[src/rtl/eep_arb_pkg.sv]
// Shared definitions for the EEPROM request arbiter: FSM states, source
// indices, operation encoding and the fixed-priority pick helper.
package eep_arb_pkg;

  typedef enum logic [1:0] {
    ST_IDLE  = 2'd0,
    ST_ISSUE = 2'd1,
    ST_WAIT  = 2'd2,
    ST_GAP   = 2'd3
  } state_t;

  localparam logic [1:0] SRC_NONE = 2'd0;
  localparam logic [1:0] SRC_KEY  = 2'd1;
  localparam logic [1:0] SRC_PS2  = 2'd2;
  localparam logic [1:0] SRC_VO   = 2'd3;

  localparam logic OP_SAVE  = 1'b1;
  localparam logic OP_FETCH = 1'b0;

  localparam int ADDR_W = 5;
  localparam int TMO_W  = 25;
  localparam int GAP_W  = 18;

  // pend bit0 = key, bit1 = ps2, bit2 = voice; voice outranks ps2 outranks key.
  function automatic logic [1:0] pick_src(input logic [2:0] pend);
    logic [1:0] src;
    src = SRC_NONE;
    if (pend[2])      src = SRC_VO;
    else if (pend[1]) src = SRC_PS2;
    else if (pend[0]) src = SRC_KEY;
    return src;
  endfunction

  function automatic logic [2:0] src_onehot(input logic [1:0] src);
    logic [2:0] oh;
    oh = 3'b000;
    case (src)
      SRC_KEY: oh = 3'b001;
      SRC_PS2: oh = 3'b010;
      SRC_VO:  oh = 3'b100;
      default: oh = 3'b000;
    endcase
    return oh;
  endfunction

endpackage

[src/rtl/eep_req_slot.sv]
// One pending request slot: a pending flag plus the op/addr of the latest
// request. A set in the same cycle as a clear wins, so no request is lost.
module eep_req_slot
  import eep_arb_pkg::*;
(
  input  logic              i_clk,
  input  logic              i_rst_n,
  input  logic              i_set,
  input  logic              i_op,
  input  logic [ADDR_W-1:0] i_addr,
  input  logic              i_clr,
  output logic              o_pend,
  output logic              o_op,
  output logic [ADDR_W-1:0] o_addr
);

  logic              r_pend;
  logic              r_op;
  logic [ADDR_W-1:0] r_addr;

  always_ff @(posedge i_clk or negedge i_rst_n) begin
    if (!i_rst_n) begin
      r_pend <= 1'b0;
      r_op   <= OP_FETCH;
      r_addr <= '0;
    end else if (i_set) begin
      r_pend <= 1'b1;
      r_op   <= i_op;
      r_addr <= i_addr;
    end else if (i_clr) begin
      r_pend <= 1'b0;
    end
  end

  assign o_pend = r_pend;
  assign o_op   = r_op;
  assign o_addr = r_addr;

endmodule

[src/rtl/eep_req_arbiter.sv]
// Arbitrates keypad, PS/2 and voice save/fetch requests onto a single EEPROM
// engine with fixed priority, completion timeout and a post-operation gap.
//
// Handshake: each *_req is a one-cycle pulse with op/addr valid in that cycle
// (no ready; a later pulse overwrites an ungranted one). eep_wr/eep_rd are
// one-cycle strobes, eep_done a one-cycle pulse honoured only in WAIT, and
// ack/nak one-cycle pulses on the completing source's bit.
module eep_req_arbiter
  import eep_arb_pkg::*;
#(
  parameter int unsigned TIMEOUT_CYC = 24_000_000,
  parameter int unsigned GAP_CYC     = 240_000
) (
  input  logic       clk_24m,
  input  logic       rst_n,
  input  logic       key_req,
  input  logic       ps2_req,
  input  logic       vo_req,
  input  logic       key_op,
  input  logic       ps2_op,
  input  logic       vo_op,
  input  logic [4:0] key_addr,
  input  logic [4:0] ps2_addr,
  input  logic [4:0] vo_addr,
  input  logic       alarm,
  input  logic       eep_done,
  output logic       eep_wr,
  output logic       eep_rd,
  output logic [4:0] eep_addr,
  output logic [1:0] cur_src,
  output logic [2:0] ack,
  output logic [2:0] nak,
  output logic       busy,
  output logic [1:0] dbg_state
);

  localparam logic [TMO_W-1:0] TMO_LOAD = TMO_W'(TIMEOUT_CYC - 1);
  localparam logic [GAP_W-1:0] GAP_LOAD = GAP_W'(GAP_CYC - 1);

  state_t            r_state;
  logic [1:0]        r_src;
  logic              r_op;
  logic [4:0]        r_addr;
  logic              r_eep_wr;
  logic              r_eep_rd;
  logic [2:0]        r_ack;
  logic [2:0]        r_nak;
  logic [TMO_W-1:0]  r_tmo;
  logic [GAP_W-1:0]  r_gap;

  logic              w_key_pend, w_ps2_pend, w_vo_pend;
  logic              w_key_op, w_ps2_op, w_vo_op;
  logic [4:0]        w_key_addr, w_ps2_addr, w_vo_addr;
  logic [2:0]        w_pend;
  logic [1:0]        w_win;
  logic              w_grant;
  logic              w_sel_op;
  logic [4:0]        w_sel_addr;

  eep_req_slot u_key_slot (
    .i_clk   (clk_24m),
    .i_rst_n (rst_n),
    .i_set   (key_req),
    .i_op    (key_op),
    .i_addr  (key_addr),
    .i_clr   (w_grant && (w_win == SRC_KEY)),
    .o_pend  (w_key_pend),
    .o_op    (w_key_op),
    .o_addr  (w_key_addr)
  );

  eep_req_slot u_ps2_slot (
    .i_clk   (clk_24m),
    .i_rst_n (rst_n),
    .i_set   (ps2_req),
    .i_op    (ps2_op),
    .i_addr  (ps2_addr),
    .i_clr   (w_grant && (w_win == SRC_PS2)),
    .o_pend  (w_ps2_pend),
    .o_op    (w_ps2_op),
    .o_addr  (w_ps2_addr)
  );

  eep_req_slot u_vo_slot (
    .i_clk   (clk_24m),
    .i_rst_n (rst_n),
    .i_set   (vo_req),
    .i_op    (vo_op),
    .i_addr  (vo_addr),
    .i_clr   (w_grant && (w_win == SRC_VO)),
    .o_pend  (w_vo_pend),
    .o_op    (w_vo_op),
    .o_addr  (w_vo_addr)
  );

  assign w_pend  = {w_vo_pend, w_ps2_pend, w_key_pend};
  assign w_win   = pick_src(w_pend);
  assign w_grant = (r_state == ST_IDLE) && (|w_pend) && !alarm;

  always_comb begin
    w_sel_op   = w_key_op;
    w_sel_addr = w_key_addr;
    case (w_win)
      SRC_PS2: begin
        w_sel_op   = w_ps2_op;
        w_sel_addr = w_ps2_addr;
      end
      SRC_VO: begin
        w_sel_op   = w_vo_op;
        w_sel_addr = w_vo_addr;
      end
      default: begin
        w_sel_op   = w_key_op;
        w_sel_addr = w_key_addr;
      end
    endcase
  end

  // Strobes are registered out of ISSUE, so they coincide with WAIT entry and
  // the timeout window starts on the strobe cycle itself.
  always_ff @(posedge clk_24m or negedge rst_n) begin
    if (!rst_n) begin
      r_state  <= ST_IDLE;
      r_src    <= SRC_NONE;
      r_op     <= OP_FETCH;
      r_addr   <= '0;
      r_eep_wr <= 1'b0;
      r_eep_rd <= 1'b0;
      r_ack    <= 3'b000;
      r_nak    <= 3'b000;
      r_tmo    <= '0;
      r_gap    <= '0;
    end else begin
      r_eep_wr <= 1'b0;
      r_eep_rd <= 1'b0;
      r_ack    <= 3'b000;
      r_nak    <= 3'b000;
      case (r_state)
        ST_IDLE: begin
          if (w_grant) begin
            r_state <= ST_ISSUE;
            r_src   <= w_win;
            r_op    <= w_sel_op;
            r_addr  <= w_sel_addr;
          end
        end
        ST_ISSUE: begin
          r_state  <= ST_WAIT;
          r_eep_wr <= (r_op == OP_SAVE);
          r_eep_rd <= (r_op == OP_FETCH);
          r_tmo    <= TMO_LOAD;
        end
        ST_WAIT: begin
          if (eep_done) begin
            r_state <= ST_GAP;
            r_ack   <= src_onehot(r_src);
            r_gap   <= GAP_LOAD;
          end else if (r_tmo == '0) begin
            r_state <= ST_GAP;
            r_nak   <= src_onehot(r_src);
            r_gap   <= GAP_LOAD;
          end else begin
            r_tmo <= r_tmo - 1'b1;
          end
        end
        ST_GAP: begin
          if (r_gap == '0) begin
            r_state <= ST_IDLE;
            r_src   <= SRC_NONE;
          end else begin
            r_gap <= r_gap - 1'b1;
          end
        end
        default: r_state <= ST_IDLE;
      endcase
    end
  end

  assign eep_wr    = r_eep_wr;
  assign eep_rd    = r_eep_rd;
  assign eep_addr  = r_addr;
  assign cur_src   = r_src;
  assign ack       = r_ack;
  assign nak       = r_nak;
  assign busy      = (r_state != ST_IDLE);
  assign dbg_state = r_state;

endmodule

[config.mk]
export PLATFORM = ihp-sg13g2
export DESIGN_NAME = eep_req_arbiter
export DESIGN_NICKNAME = d
export VERILOG_FILES = /design/src/rtl/eep_arb_pkg.sv /design/src/rtl/eep_req_slot.sv /design/src/rtl/eep_req_arbiter.sv
export SDC_FILE = /design/constraint.sdc
export NUM_CORES = 1
export LEC_CHECK = 0
export ABC_CLOCK_PERIOD_IN_PS = 2300
export BUFFER_PORTS_ARGS = -buffer_cell sg13g2_buf_2
export CAP_MARGIN = 20
export CORE_MARGIN = 22
export CORE_UTILIZATION = 46
export DETAILED_ROUTE_END_ITERATION = 12
export PLACE_DENSITY = 0.66
export REMOVE_ABC_BUFFERS = 1
export SYNTH_ARGS = -nofsm -noshare
export SYNTH_HDL_FRONTEND = slang
export SYNTH_HIERARCHICAL = 1
export SYNTH_SLANG_ARGS = --single-unit
[constraint.sdc]
create_clock -name clk_24m -period 2.3 [get_ports clk_24m]
set_clock_uncertainty 0.2 [all_clocks]
set_input_delay 0.345 -clock clk_24m [delete_from_list [all_inputs] [get_ports clk_24m]]
set_output_delay 0.345 -clock clk_24m [all_outputs]
set_load 0.05 [all_outputs]
==> Word-level counts from Yosys, hierarchy flattened <==
Index checks and enable logic that the tools add are counted.
{ "totals": {"inputBits": 25, "regBits": 82, "wordCells": 92} }
{ "op_classes": {"add_sub_neg": 2, "n_eq_ne": 15, "mux": 33, "reduce_logical": 22, "n_bitwise": 1} }
{ "op_table": {"columns": ["operator", "n"], "rows": [
  ["$mux 18", 3],
  ["$mux 25", 2],
  ["$pmux 25 s2", 1],
  ["$pmux 18 s2", 1],
  ["$logic_not 25->1", 1],
  ["$sub 25x1->25 const B", 1],
  ["$logic_not 18->1", 1],
  ["$sub 18x1->18 const B", 1],
  ["$mux 3", 5],
  ["$mux 2", 7],
  ["$reduce_bool 2->1", 7],
  ["$eq 2x2->1 const B", 6],
  ["$reduce_and 3->1", 4],
  ["$ne 2x2->1 const B", 5],
  ["$pmux 5 s2", 1],
  ["$mux 1", 9],
  ["$pmux 3 s3", 1],
  ["$pmux 2 s4", 1],
  ["$eq 2x1->1 const B", 3],
  ["$logic_and 1x1->1", 5],
  ["$pmux 2 s2", 1],
  ["$ne 3x3->1 const B", 1],
  ["$reduce_or 3->1", 1],
  ["$logic_not 2->1", 1],
  ["4 further kinds", 4]
]} }

==> Logic depth before layout (Yosys ltp) <==
Gate-level depths: netlist of the first run.
{ "depth": {"ltp_word": 7, "mapped_depth": 8} }

==> Cells and area by module <==
The synthesis of the first run kept the hierarchy.
{ "by_module_without_submodules": {"columns": ["mod", "cells_each", "instances", "seq_area_each_um2", "area_each_um2"], "rows": [
  ["eep_req_arbiter", 351, 1, 2988.3, 5776.8],
  ["eep_req_slot", 16, 3, 342.9, 515.3]
]} }

==> Worst setup path after synthesis of the first run <==
No wires, ideal clock.
{ "synth_timing": {"path_kind": "flip-flop to flip-flop", "startpoint": "register r_tmo[19]", "endpoint": "register r_gap[15]", "period_less_slack_ps": 1632, "path_stages_with_launch": 9, "path_slack_ps": 668, "arrival_time_ps": 1304, "required_time_ps": 1973, "setup_ps": 127, "cell_sequence": "dfrbpq_1 or4_1 nor3_2 nand4_1 a221oi_1 buf_4 buf_8 o21ai_1 a22oi_1"} }
{ "synth_between": {"elab_chain_len": 3} }
{ "synth_lines": {"columns": ["item", "line_no", "rtl"], "rows": [
  ["from (decl)", "eep_req_arbiter.sv:48", "logic [TMO_W-1:0] r_tmo;"],
  ["from (signal assigned)", "eep_req_arbiter.sv:163", "r_tmo <= r_tmo - 1'b1;"],
  ["$logic_not 25->1", "eep_req_arbiter.sv:158", "end else if (r_tmo == '0) begin"],
  ["$ne 3x3->1 (no source line)", null, null],
  ["$reduce_and 3->1 (no source line)", null, null],
  ["to (signal assigned)", "eep_req_arbiter.sv:171", "r_gap <= r_gap - 1'b1;"],
  ["to (decl)", "eep_req_arbiter.sv:49", "logic [GAP_W-1:0] r_gap;"]
]} }
Every way passes these cells.
A chain may end at the register's enable or synchronous reset.

==> Worst setup path in the final report of the first run <==
{ "layout_timing": {"startpoint": "register r_gap[0]", "endpoint": "register r_gap[4]"} }
{ "layout_between": {"elab_chain_len": 3, "elab_cells_between_ends": 6} }
{ "layout_lines": {"columns": ["item", "line_no"], "rows": [
  ["$sub 18x1->18 or $logic_not 18->1 (tied branches)", "eep_req_arbiter.sv:171, eep_req_arbiter.sv:167"],
  ["$mux 18 or $ne 2x2->1 (tied branches)", null],
  ["$pmux 18 s2 or $reduce_and 3->1 (tied branches)", null]
]} }
Several ways; a longest one is shown, not always the timed one. The select of a mux whose other input is x is not followed.

==> flow_summary.rst, run 1 <==
.. list-table::
   :header-rows: 1

   * - Metric
     - Value
   * - Power Density
     - 389 nW/um2
   * - Cell accounting for the most synthesized area
     - sg13g2_dfrbpq_1
   * - Register area
     - 4020 um2
   * - Final period util
     - 88.2%
   * - Biggest fanout along the worst timing path
     - 7
   * - P_leak
     - 506 nW
   * - RD Place Congestion
     - 0.507
   * - Cell area after layout
     - around 8500 um2
   * - Die area
     - 29000 um2
   * - First-pass GRT wire length
     - a little over 20 mm
   * - Area added between synthesis and finish
     - 15.5%
   * - Post-synthesis register bit count
     - 82
   * - Total routing usage reported by global routing
     - 6.19%
   * - Clock buffer count from CTS
     - 17
   * - Critical path data arrival time
     - 2.03 ns
   * - Number of tap cells added at floorplan
     - 0
   * - DRT antenna net count
     - 0
   * - Clock-pin slew on the worst setup and hold paths
     - 0.04 ns
   * - Leading cell types by total area after synthesis
     - sg13g2_dfrbpq_1 55%, sg13g2_mux2_1 8.4%, sg13g2_o21ai_1 4.1%
   * - Number of violations reported at the end of detailed-routing iteration 0
     - 134
   * - Final worst-path setup slack
     - between 0.2 and 0.3 ns
   * - Sum Neg Setup Slack
     - 0 ns
   * - Boundary pin count
     - 43
   * - CTS H-tree depth
     - 4
   * - Slack of the worst reg-to-reg path
     - 0.27 ns
   * - Cell count after synthesis
     - 399
   * - Num Clock Sinks
     - 82
   * - Length in cells of the worst reg-to-reg path
     - 7
   * - Utilization after layout
     - 53.9%
   * - Average vias per placed instance
     - about 6.3
   * - Area after DPL
     - 7690 um2
   * - Setup Viol. Count Final
     - 0
   * - Setup Buffers After CTS
     - 0
   * - Layout net count
     - 520
   * - Kind of critical path
     - reg -> reg
   * - Core footprint
     - 15700 um2
   * - Outcome
     - complete, but fails checks
   * - Starting density of the core
     - between 40% and 50%
   * - Post-Synthesis Mean Instance Area
     - approximately 18 um2
   * - Count of TritonRoute iterations in the first routing pass
     - 4
   * - Hold Crit Class
     - in -> reg
   * - TritonCTS clock tree
     - built
   * - Slew margin rel.
     - 79.6%
   * - Clock root buffer
     - sg13g2_buf_4
   * - DIE WIDTH
     - 170 um
   * - Half-perimeter wire length after detailed placement
     - 9.57 mm
   * - Number of buffers on the longest clock path
     - 2
   * - Count of different cell masters after synthesis
     - 33
   * - Category of the worst setup path launch point
     - register
   * - Remaining design rule violation count
     - 0
   * - Diode count
     - 0
   * - Total area of multi-input combinational cells
     - ~2900 um2
   * - Die H
     - 170 um
   * - Count of max-cap constraint violations
     - 0
   * - Critical Path Start
     - r_gap[0]$_DFFE_PN0P_
   * - Data required, critical path
     - about 2.3 ns
   * - Hold Worst Slack
     - 0.0406 ns
   * - Worst flop-to-flop path endpoint
     - r_gap[4]$_DFFE_PN0P_
   * - Peak clock frequency supported by timing
     - ~490 MHz
   * - Wirelength, routed
     - 12.8 mm
   * - Violations in the final reports
     - fanout limit
   * - Final Hold Vio Count
     - 0
   * - Antenna violations before repair
     - 0
   * - Sequential element share of the synthesized area
     - 54.9%
   * - Total power after layout
     - 3.29 mW
   * - Fin crit period
     - 2.03 ns
   * - Total number of yosys warnings
     - 6
   * - Worst slew pin tran
     - 0.513 ns
   * - Cells after DPL
     - 458
   * - R2r startpoint
     - r_gap[0]$_DFFE_PN0P_
   * - Filler cell count
     - around 840
   * - Latest clock arrival within the worst-skew pair
     - 0.33 ns
   * - Largest net degree at the start of global routing
     - 17
   * - Final number of max-transition violations
     - 0
   * - Number of cells in the finished layout apart from fillers
     - 507
   * - Max-fanout violation count
     - 1
   * - CP endpoint
     - r_gap[4]$_DFFE_PN0P_
   * - Input/output buffers
     - 42
   * - Setup crit end kind
     - register
   * - Number of global-route vias before repair
     - 3278
   * - Via total after detailed routing
     - 3183
   * - Final global-route overflow total
     - 0
   * - Routed length per instance
     - 25.2 um
   * - Post-place setup slack
     - 0.287 ns
   * - Layout cell share with drive strength beyond 1
     - 13.8%
   * - Top-area cell type share of the netlist area
     - 54.9%
   * - Post-synthesis instance area
     - 7320 um2
   * - Maximum vdd drop
     - 6.81 mV
   * - Setup repair after global routing missed its margin
     - no
   * - Site Rows
     - 33
[cells in the final DEF (no fill, tap or decap), drive strengths merged]
cell	n
nand3	14
and4	1
buf	90
nor2	31
nand3b	3
nor3	21
and3	3
a21oi	28
a221oi	2
and2	11
or3	3
dlygate4sd3	18
xor2	1
mux2	34
nor2b	3
a22oi	6
o21ai	33
xnor2	1
nand2b	8
inv	38
nand2	39
a21o	8
or2	5
or4	5
dfrbpq	82
nand4	6
nor4	13
[registers in the layout (all words and copies together) (netlist names)]
signal / flops
ack: 3
cur_src: 2
dbg_state: 2
eep_addr: 5
eep_rd: 1
eep_wr: 1
nak: 3
r_gap: 18
r_op: 1
r_tmo: 25
u_key_slot/o_addr: 5
u_key_slot/o_op: 1
u_key_slot/o_pend: 1
u_ps2_slot/o_addr: 5
u_ps2_slot/o_op: 1
u_ps2_slot/o_pend: 1
u_vo_slot/o_addr: 5
u_vo_slot/o_op: 1
u_vo_slot/o_pend: 1
[cell families (layout without fill, tap and decap cells)]
| group | after synthesis | in the layout | share of synthesized area (%) |
|---|---|---|---|
| and+or+nand+nor | 166 | 166 | 21.0 |
| DFF | 82 | 82 | 54.9 |
| AOI/OAI and AO/OA | 77 | 77 | 10.2 |
| buffers and inverters | 38 | 146 | 5.05 |
| muxes | 34 | 34 | 8.42 |
| xor gates and xnor gates | 2 | 2 | 0.396 |
[where the power goes]
group	internal (mW)	switching (mW)
registers	2.01	0.0882
clock network	0.542	0.384
logic	0.121	0.143
[cells in the mapped netlist]
library cell,number
sg13g2_dfrbpq_1,82
sg13g2_nand2_1,37
sg13g2_mux2_1,34
sg13g2_o21ai_1,33
sg13g2_nor2_1,29
sg13g2_a21oi_1,28
sg13g2_inv_1,24
sg13g2_nor3_1,19
sg13g2_nand3_1,14
sg13g2_and2_1,11
sg13g2_nor4_1,10
sg13g2_buf_1,9
sg13g2_a21o_1,8
sg13g2_nand2b_1,8
sg13g2_a22oi_1,6
sg13g2_nand4_1,6
sg13g2_or2_1,5
sg13g2_or4_1,5
sg13g2_and3_1,3
sg13g2_buf_16,3
sg13g2_nand3b_1,3
sg13g2_nor2b_1,3
sg13g2_nor4_2,3
sg13g2_or3_1,3
sg13g2_a221oi_1,2
sg13g2_nand2_2,2
sg13g2_nor2_2,2
sg13g2_nor3_2,2
sg13g2_and4_1,1
sg13g2_buf_4,1
sg13g2_buf_8,1
sg13g2_xnor2_1,1
sg13g2_xor2_1,1
[routing by layer]
metal   part of all wire [%]  wire length (um)  vias to the layer above  GRT usage, %
Metal2                    53              6810                     1462          15.2
Metal3                    45              5790                       47          10.2
Metal1                     -                 -                     1674             -
Metal4                   1.6               202                        0             0
Metal5                     0                 0                        -             0
[critical path, cell delays in order (launching register included)]
cell	delay, ns
sg13g2_dfrbpq_1	0.24
sg13g2_nor4_2	0.23
sg13g2_nand4_1	0.32
sg13g2_nor4_2	0.28
sg13g2_a221oi_1	0.31
sg13g2_buf_2	0.18
sg13g2_o21ai_1	0.05
sg13g2_a22oi_1	0.08
[how the worst min path moves through the flow]
stage	start	to	slack (ns)	depth (start not counted)
after floorplan	r_op$_DFFE_PN0P_	eep_rd$_DFF_PN0_	0.04	1
final	alarm	cur_src[1]$_DFFE_PN0P_	0.04	3
after detailed placement	r_op$_DFFE_PN0P_	eep_rd$_DFF_PN0_	0.07	1
after CTS	vo_addr[4]	u_vo_slot/o_addr[4]$_DFFE_PN0P_	0.003	2
after global placement	r_op$_DFFE_PN0P_	eep_rd$_DFF_PN0_	0.07	1
after global routing	rst_n	u_ps2_slot/o_addr[1]$_DFFE_PN0P_	0.02	1
[layout make-up]
class | instances | share of cell area [%]
inverter | 24 | 1.55
sequential | 82 | 47.5
clock buffer | 17 | 4.64
multi-input combinational | 279 | 34.7
timing repair buffer | 91 | 10.7
clock inverter | 14 | 0.901
[timing repair]
item / 4_1_cts / 5_1_grt
endpoints found under the hold margin: 16 / 2
gates resized for setup: 0 / 0
hold buffers: 16 / 2
Power figures use the tool's default switching activity.
==> run 2: changes to the inputs <==
- CORE_MARGIN: 22 -> default
- REMOVE_ABC_BUFFERS: 1 -> default
==> run 2 against run 1 <==
Cell count unchanged. Sequential power is essentially flat. Combinational power is 2% lower. Total power is essentially flat. Global-route usage grew 0.53 points. Register-to-register slack about the same. Die area is 10% lower. Sequential share of layout area about the same. Highest routed layer is now Metal5. Setup slack better by 0.012 ns. Critical path type unchanged. Critical endpoint is now r_gap[12]$_DFFE_PN0P_. Fmax rose by 0.58%. Hold slack about the same. The flow still finishes with violations (fanout limit). Non-clock buffer count unchanged. Largest cell class unchanged.
==> flow_summary.rst, run 2 (synthesized netlist as in run 1, its figures left out) <==
.. list-table::
   :header-rows: 1

   * - Metric
     - Value
   * - Kind of critical path
     - reg -> reg (unchanged)
   * - CTS H-tree depth
     - 4 (unchanged)
   * - Diode count
     - 0 (unchanged)
   * - RD Place Congestion
     - 0.497 (was 0.507)
   * - Setup Viol. Count Final
     - 0 (unchanged)
   * - Utilization after layout
     - 53.9% (about the same)
   * - Setup crit end kind
     - register (unchanged)
   * - Setup repair after global routing missed its margin
     - no (unchanged)
   * - Sum Neg Setup Slack
     - 0 ns (unchanged)
   * - Number of violations reported at the end of detailed-routing iteration 0
     - 156 (was 134)
   * - Wirelength, routed
     - 12.3 mm (was 12.8 mm)
   * - Maximum vdd drop
     - 4.95 mV (was 6.81 mV)
   * - Max-fanout violation count
     - 1 (unchanged)
   * - Power Density
     - 389 nW/um2 (about the same)
   * - Layout cell share with drive strength beyond 1
     - 13.4% (was 13.8%)
   * - Clock root buffer
     - sg13g2_buf_4 (unchanged)
   * - Antenna violations before repair
     - 0 (unchanged)
   * - Violations in the final reports
     - fanout limit (unchanged)
   * - Slew margin rel.
     - 82.5% (was 79.6%)
   * - Final Hold Vio Count
     - 0 (unchanged)
   * - Count of max-cap constraint violations
     - 0 (unchanged)
   * - Starting density of the core
     - 46.7% (unchanged)
   * - Area added between synthesis and finish
     - 15.4% (was 15.5%)
   * - Crit-path leading delay family
     - simple AND/OR/NAND/NOR gates (unchanged)
   * - DIE WIDTH
     - 161 um (was 170 um)
   * - Most common cell after layout, fill and taps aside
     - sg13g2_dfrbpq_1 (unchanged)
   * - Worst min-delay path startpoint
     - eep_done (was alarm)
   * - Count of TritonRoute iterations in the first routing pass
     - 5 (was 4)
   * - Number of global-route vias before repair
     - 3311 (was 3278)
   * - Leading cell types in the layout, fill and taps excluded
     - 82 x sg13g2_dfrbpq_1, 42 x sg13g2_buf_2, 38 x sg13g2_inv_1 (was 82 x sg13g2_dfrbpq_1, 44 x sg13g2_buf_2, 38 x sg13g2_inv_1)
   * - Fin crit period
     - 2.02 ns (was 2.03 ns)
   * - Half-perimeter wire length after detailed placement
     - 9.04 mm (was 9.57 mm)
   * - Total routing usage reported by global routing
     - 6.72% (was 6.19%)
   * - Critical Path, Cell by Cell
     - nor4_2 -> nand4_1 -> nor4_2 -> a221oi_1 -> buf_1 -> a21o_1 -> o21ai_1 (was nor4_2 -> nand4_1 -> nor4_2 -> a221oi_1 -> buf_2 -> o21ai_1 -> a22oi_1)
   * - Number of buffers on the longest clock path
     - 2 (unchanged)
   * - Die H
     - 161 um (was 170 um)
   * - Cells after DPL
     - 458 (unchanged)
   * - First-pass GRT wire length
     - 20.4 mm (was 20.5 mm)
   * - Sum of buffers and inverters on the critical path
     - 1 (unchanged)
   * - Critical path data arrival time
     - 2.01 ns (was 2.03 ns)
   * - Setup Buffers After CTS
     - 0 (unchanged)
   * - Die area
     - 26000 um2 (was 29000 um2)
   * - Post-CTS Resized
     - 0 (unchanged)
   * - Num Clock Sinks
     - 82 (unchanged)
   * - Category of the worst setup path launch point
     - register (unchanged)
   * - Data required, critical path
     - 2.29 ns (was 2.30 ns)
   * - Routed length on Metal3
     - 5.32 mm (was 5.79 mm)
   * - Clock buffer count from CTS
     - 17 (unchanged)
   * - Final number of max-transition violations
     - 0 (unchanged)
   * - Critical Path Start
     - r_gap[0]$_DFFE_PN0P_ (unchanged)
   * - Clock-pin slew on the worst setup and hold paths
     - 0.04 ns (about the same)
   * - Via total after detailed routing
     - 3204 (was 3183)
   * - Outcome
     - complete, but fails checks (unchanged)
   * - Biggest fanout along the worst timing path
     - 7 (unchanged)
   * - Latest clock arrival within the worst-skew pair
     - 0.33 ns (about the same)
   * - Number of tap cells added at floorplan
     - 0 (unchanged)
   * - Stage delay of the slowest cell on the critical path
     - 0.35 ns (was 0.32 ns)
   * - Core footprint
     - 15700 um2 (unchanged)
   * - Largest net degree at the start of global routing
     - 17 (unchanged)
   * - Site Rows
     - 33 (unchanged)
   * - Flip-flop count of the largest register after layout
     - 25 (unchanged)
   * - Boundary pin count
     - 43 (unchanged)
   * - Remaining design rule violation count
     - 0 (unchanged)
   * - Peak clock frequency supported by timing
     - 496 MHz (was 493 MHz)
   * - P_leak
     - 504 nW (was 506 nW)
   * - DRT antenna net count
     - 0 (unchanged)
   * - Sum of Metal4 wire segment lengths after detailed routing
     - 180 um (was 202 um)
   * - Routed length per instance
     - 24.3 um (was 25.2 um)
   * - TritonCTS clock tree
     - built (unchanged)
   * - Number of cells in the finished layout apart from fillers
     - 507 (unchanged)
   * - Post-place setup slack
     - 0.291 ns (was 0.287 ns)
   * - Input/output buffers
     - 42 (unchanged)
   * - Final worst-path setup slack
     - 0.283 ns (was 0.272 ns)
   * - R2r startpoint
     - r_gap[0]$_DFFE_PN0P_ (unchanged)
   * - Final global-route overflow total
     - 0 (unchanged)
   * - Final period util
     - 87.7% (was 88.2%)
   * - Leading registers by flop count
     - r_tmo x25, r_gap x18 (unchanged)
   * - Average vias per placed instance
     - 6.32 (was 6.28)
   * - Most used cell along the critical path
     - sg13g2_nor4_2 (unchanged)
   * - Largest Register
     - r_tmo (unchanged)
   * - CP max stage cell
     - sg13g2_nand4_1 (unchanged)
   * - Hold Crit Class
     - in -> reg (unchanged)
   * - Worst slew pin tran
     - 0.439 ns (was 0.513 ns)
   * - Synthesized net count
     - 424
   * - Layout net count
     - 520 (unchanged)
   * - Length of routed wiring on Metal2
     - 6.81 mm (about the same)
run 2: cell types whose count changed in the layout (fill, tap and decap cells not counted):
cell	previous run	this run
sg13g2_buf_1	29	31
sg13g2_buf_2	44	42
run 2: worst paths after layout:
kind	endpoint	slack [ns]	cells after the start
hold reg to reg	eep_rd$_DFF_PN0_	0.07	1
min in group asynchronous	u_vo_slot/o_addr[2]$_DFFE_PN0P_	0.05	1
setup reg to reg	r_gap[12]$_DFFE_PN0P_	0.28	7
hold / removal	ack[0]$_DFF_PN0_	0.04	3
setup / recovery	r_gap[12]$_DFFE_PN0P_	0.28	7
max in group asynchronous	r_gap[17]$_DFFE_PN0P_	1.31	3
run 2: layout make-up:
cell class                      instances  area, um2
Clock buffer                           17        392
Multi-Input combinational cell        279       2940
Inverter                               24        131
Fill cell                             852       7240
Sequential cell                        82       4020
Timing Repair Buffer                   91        900
Clock inverter                         14       76.2
run 2: layer usage:
| metal | vias to the layer above | part of all wire, % | GRT usage [%] |
|---|---|---|---|
| Metal1 | 1677 | - | - |
| Metal2 | 1475 | 55 | 17.0 |
| Metal3 | 50 | 43 | 10.6 |
| Metal4 | 2 | 1.5 | 0 |
| Metal5 | - | 0.12 | 0 |
run 2: per-stage QoR:
stage / hold WS [ns] / cell area [um2] / total power, mW
floorplan: 0.0430 / 7320 / 2.26
global placement: 0.0619 / 7690 / 2.35
detailed placement: 0.0650 / 7690 / 2.35
CTS: 0.0221 / 8450 / 3.31
global route: 0.0167 / 8450 / 3.40
finish: 0.0411 / 8450 / 3.29
run 2: repair_timing:
action | in CTS | in global routing
setup endpoints to repair | 0 | 0
hold buffers | 18 | 0
hold endpoints to repair | 18 | 0
run 2: power breakdown:
group          internal (mW)  switching, mW
Clock                  0.543          0.393
Combinational          0.120          0.137
Sequential              2.01         0.0862
run 2: worst min-delay path: cells and delay by family:
| family | cells | cell delay [ns] |
|---|---|---|
| simple gates | 2 | 0.10 |
| buf+inv | 1 | 0.09 |
==> run 3: changes to the inputs <==
- ABC_AREA: default -> 1
- GPL_TIMING_DRIVEN: default -> 0
- REMOVE_ABC_BUFFERS: default -> 1
==> run 3 against run 2 <==
The run still ends with fanout limit unresolved. Combinational power increased to 4.7 times the previous value. Fmax decreased by 9.6%. Cell count rose by 27%. Final area rose by 10%. Via count grew 11%. Setup slack worse by 0.22 ns. Sequential share of layout area fell by 4.3 points. Sequential cell count stayed put. Register-to-register slack got worse by 0.22 ns. Global-route usage grew 0.47 points. Utilization is 5.1 points higher. First-iteration DRC count down 10%. Largest power group unchanged.
==> flow_summary.rst, run 3 <==
.. list-table::
   :header-rows: 1

   * - Metric
     - Value
   * - Outcome
     - complete, but fails checks (unchanged)
   * - Violations in the final reports
     - fanout limit (unchanged)
   * - Sum of buffers and inverters on the critical path
     - 4 (was 1)
   * - Crit-path leading delay family
     - simple AND/OR/NAND/NOR gates (unchanged)
   * - Main flop type after synthesis
     - sg13g2_dfrbpq_1 (unchanged)
   * - Sum Neg Setup Slack
     - 0 ns (unchanged)
   * - Boundary pin count
     - 43 (unchanged)
   * - Final Hold Vio Count
     - 0 (unchanged)
   * - Most common cell after layout, fill and taps aside
     - sg13g2_nand2_1 (was sg13g2_dfrbpq_1)
   * - Starting density of the core
     - 47.0% (was 46.7%)
   * - Clock buffer count from CTS
     - 17 (unchanged)
   * - Setup repair after global routing missed its margin
     - yes (was no)
   * - CP max stage cell
     - sg13g2_dfrbpq_2 (was sg13g2_nand4_1)
   * - Fin crit period
     - 2.23 ns (was 2.02 ns)
   * - Cell accounting for the most synthesized area
     - sg13g2_dfrbpq_1 (unchanged)
   * - Average vias per placed instance
     - 5.54 (was 6.32)
   * - Total power after layout
     - 4.43 mW (was 3.29 mW)
   * - Power Density
     - 476 nW/um2 (was 389 nW/um2)
   * - CTS H-tree depth
     - 4 (unchanged)
   * - Die H
     - 162 um (was 161 um)
   * - Latest clock arrival within the worst-skew pair
     - 0.34 ns (was 0.33 ns)
   * - TritonCTS clock tree
     - built (unchanged)
   * - Sequential element share of the synthesized area
     - 54.2% (was 54.9%)
   * - Critical path data arrival time
     - 2.25 ns (was 2.01 ns)
   * - Layout net count
     - 656 (was 520)
   * - Total number of yosys warnings
     - 6 (unchanged)
   * - Stage delay of the slowest cell on the critical path
     - 0.19 ns (was 0.35 ns)
   * - Simple-Gate Fraction of Synth Area
     - 29.0% (was 21.0%)
   * - Most used cell along the critical path
     - sg13g2_nor3_2 (was sg13g2_nor4_2)
   * - Count of max-cap constraint violations
     - 0 (unchanged)
   * - Post-synthesis register bit count
     - 82 (unchanged)
   * - First-pass GRT wire length
     - 21.9 mm (was 20.4 mm)
   * - Number of buffers on the longest clock path
     - 2 (unchanged)
   * - Count of different cell masters after synthesis
     - 25 (was 33)
   * - Area added between synthesis and finish
     - 25.4% (was 15.4%)
   * - Category of the worst setup path launch point
     - register (unchanged)
   * - Leading registers by flop count
     - r_tmo x25, r_gap x18 (unchanged)
   * - Final number of max-transition violations
     - 0 (unchanged)
   * - Core footprint
     - 15700 um2 (about the same)
   * - Count of TritonRoute iterations in the first routing pass
     - 4 (was 5)
   * - Flip-flop count of the largest register after layout
     - 25 (unchanged)
   * - Total routing usage reported by global routing
     - 7.19% (was 6.72%)
   * - Post-synthesis instance area
     - 7410 um2 (was 7320 um2)
   * - Largest net degree at the start of global routing
     - 17 (unchanged)
   * - Site Rows
     - 33 (unchanged)
   * - Diode count
     - 0 (unchanged)
   * - DRT antenna net count
     - 0 (unchanged)
   * - Parity-gate share of the synthesized area counting xor and xnor cells
     - 1.37% (was 0.396%)
   * - Input/output buffers
     - 42 (unchanged)
   * - Final worst-path setup slack
     - 0.0683 ns (was 0.283 ns)
   * - DIE WIDTH
     - 162 um (was 161 um)
   * - Data required, critical path
     - 2.32 ns (was 2.29 ns)
   * - Hold Worst Slack
     - 0.0527 ns (was 0.0411 ns)
   * - Largest Register
     - r_tmo (unchanged)
   * - Routed length per instance
     - 20.8 um (was 24.3 um)
   * - Wirelength, routed
     - 13.4 mm (was 12.3 mm)
   * - Antenna violations before repair
     - 0 (unchanged)
   * - Critical Path, Cell by Cell
     - nor3_2 -> nand3_1 -> nor2_2 -> nand2_2 -> nor2_2 -> nand3_1 -> nor3_2 -> buf_1 -> nand3_1 -> nor3_2 -> nor3_2 -> buf_8 -> nor2b_2 -> buf_8 -> nand2_2 -> buf_8 -> nand2_1 -> nand2_1 (was nor4_2 -> nand4_1 -> nor4_2 -> a221oi_1 -> buf_1 -> a21o_1 -> o21ai_1)
   * - Final period util
     - 97.0% (was 87.7%)
   * - Post-place setup slack
     - -0.476 ns (was 0.291 ns)
   * - Setup Viol. Count Final
     - 0 (unchanged)
   * - Worst slew pin tran
     - 0.333 ns (was 0.439 ns)
   * - Remaining design rule violation count
     - 0 (unchanged)
   * - Number of global-route vias before repair
     - 3735 (was 3311)
   * - Layout cell share with drive strength beyond 1
     - 24.1% (was 13.4%)
   * - Via total after detailed routing
     - 3565 (was 3204)
   * - Leading cell types by count after synthesis
     - 105 x sg13g2_nand2_1, 82 x sg13g2_dfrbpq_1, 67 x sg13g2_inv_1, 39 x sg13g2_nand2_2, 31 x sg13g2_nor2_1 (was 82 x sg13g2_dfrbpq_1, 37 x sg13g2_nand2_1, 34 x sg13g2_mux2_1, 33 x sg13g2_o21ai_1, 29 x sg13g2_nor2_1)
   * - Clock-pin slew on the worst setup and hold paths
     - 0.03 ns (was 0.04 ns)
   * - Leading cell types in the layout, fill and taps excluded
     - 85 x sg13g2_nand2_1, 80 x sg13g2_dfrbpq_1, 79 x sg13g2_inv_1 (was 82 x sg13g2_dfrbpq_1, 42 x sg13g2_buf_2, 38 x sg13g2_inv_1)
   * - Most numerous cell in the Yosys netlist
     - sg13g2_nand2_1 (was sg13g2_dfrbpq_1)
   * - P_leak
     - 468 nW (was 504 nW)
   * - Cell count after synthesis
     - 482 (was 399)
   * - Post-Synthesis Mean Instance Area
     - 15.4 um2 (was 18.4 um2)
   * - RD Place Congestion
     - 0.513 (was 0.497)
   * - Main combinational cell family by area after synthesis
     - simple AND/OR/NAND/NOR gates (unchanged)
   * - Max-fanout violation count
     - 1 (unchanged)
   * - Kind of critical path
     - reg -> reg (unchanged)
   * - Biggest fanout along the worst timing path
     - 8 (was 7)
   * - Die area
     - 26200 um2 (was 26000 um2)
   * - Leading cell types by total area after synthesis
     - sg13g2_dfrbpq_1 54%, sg13g2_nand2_1 10%, sg13g2_nand2_2 5.7% (was sg13g2_dfrbpq_1 55%, sg13g2_mux2_1 8.4%, sg13g2_o21ai_1 4.1%)
   * - Complex-gate fraction of the synthesized area
     - 8.62% (was 10.2%)
   * - Top-area cell type share of the netlist area
     - 54.2% (was 54.9%)
   * - Number of violations reported at the end of detailed-routing iteration 0
     - 140 (was 156)
   * - Maximum vdd drop
     - 12.9 mV (was 4.95 mV)
   * - Number of tap cells added at floorplan
     - 0 (unchanged)
   * - Slew margin rel.
     - 86.7% (was 82.5%)
   * - Setup crit end kind
     - register (unchanged)
   * - Num Clock Sinks
     - 82 (unchanged)
   * - Clock root buffer
     - sg13g2_buf_4 (unchanged)
   * - Peak clock frequency supported by timing
     - 448 MHz (was 496 MHz)
   * - Final global-route overflow total
     - 0 (unchanged)
   * - Hold Crit Class
     - in -> reg (unchanged)
   * - Share of synthesized area spent on multiplexers
     - 0% (was 8.42%)
   * - Half-perimeter wire length after detailed placement
     - 9.48 mm (was 9.04 mm)
-- run 3: cells by family after synthesis --
group,count (synthesis)
simple gates,248
flops,82
buf+inv,79
compound gates,66
xor+xnor,7
-- run 3: worst paths after layout --
path | cells after the start | to | startpoint | slack [ns]
max | 18 | r_gap[5]$_DFFE_PN0P_ | r_tmo[1]$_DFFE_PN0P_ | 0.07
min | 3 | u_ps2_slot/o_pend$_DFFE_PN0P_ | ps2_req | 0.05
max reg2reg | 18 | r_gap[5]$_DFFE_PN0P_ | r_tmo[1]$_DFFE_PN0P_ | 0.07
min reg2reg | 1 | eep_rd$_DFF_PN0_ | r_op$_DFFE_PN0P_ | 0.07
max in group asynchronous | 4 | u_key_slot/o_pend$_DFFE_PN0P_ | rst_n | 1.19
min in group asynchronous | 2 | u_vo_slot/o_op$_DFFE_PN0P_ | rst_n | 0.15
-- run 3: tightest hold or removal path, cell delays in order --
cell,delay [ns]
sg13g2_buf_2,0.11
sg13g2_inv_8,0.05
sg13g2_nand2_1,0.05
-- run 3: stage by stage --
stage,area (um2),utilization (%),cells
after floorplan,7320,-,473
after global placement,7700,48.9,515
after detailed placement,7940,50.4,547
after CTS,9110,57.9,637
after global routing,9290,59.0,643
final,9290,59.0,643
-- run 3: layout make-up --
type | count | area (um2)
Multi-Input combinational cell | 321 | 3000
Sequential cell | 82 | 4020
Timing Repair Buffer | 139 | 1380
Clock buffer | 17 | 392
Inverter | 70 | 426
Fill cell | 818 | 6450
Clock inverter | 14 | 76.2
-- run 3: what timing repair did --
action,4_1_cts,5_1_grt
hold buffers,19,0
setup endpoints to repair,43,37
hold endpoints to repair,21,0
pin swaps,11,17
setup buffers,41,13
resized for setup,21,36
gates cloned,0,0
-- run 3: per-layer routing --
metal / wire [um] / global-route usage [%] / vias up
Metal5: 0 / 0 / -
Metal4: 415 / 0.0173 / 0
Metal3: 5940 / 11.6 / 75
Metal2: 7000 / 17.8 / 1561
Metal1: - / - / 1929
-- run 3: power breakdown --
| part | switching, mW | internal [mW] |
|---|---|---|
| registers | 0.112 | 2.17 |
| clock network | 0.379 | 0.543 |
| logic | 0.763 | 0.454 |
| total | 1.26 | 3.17 |
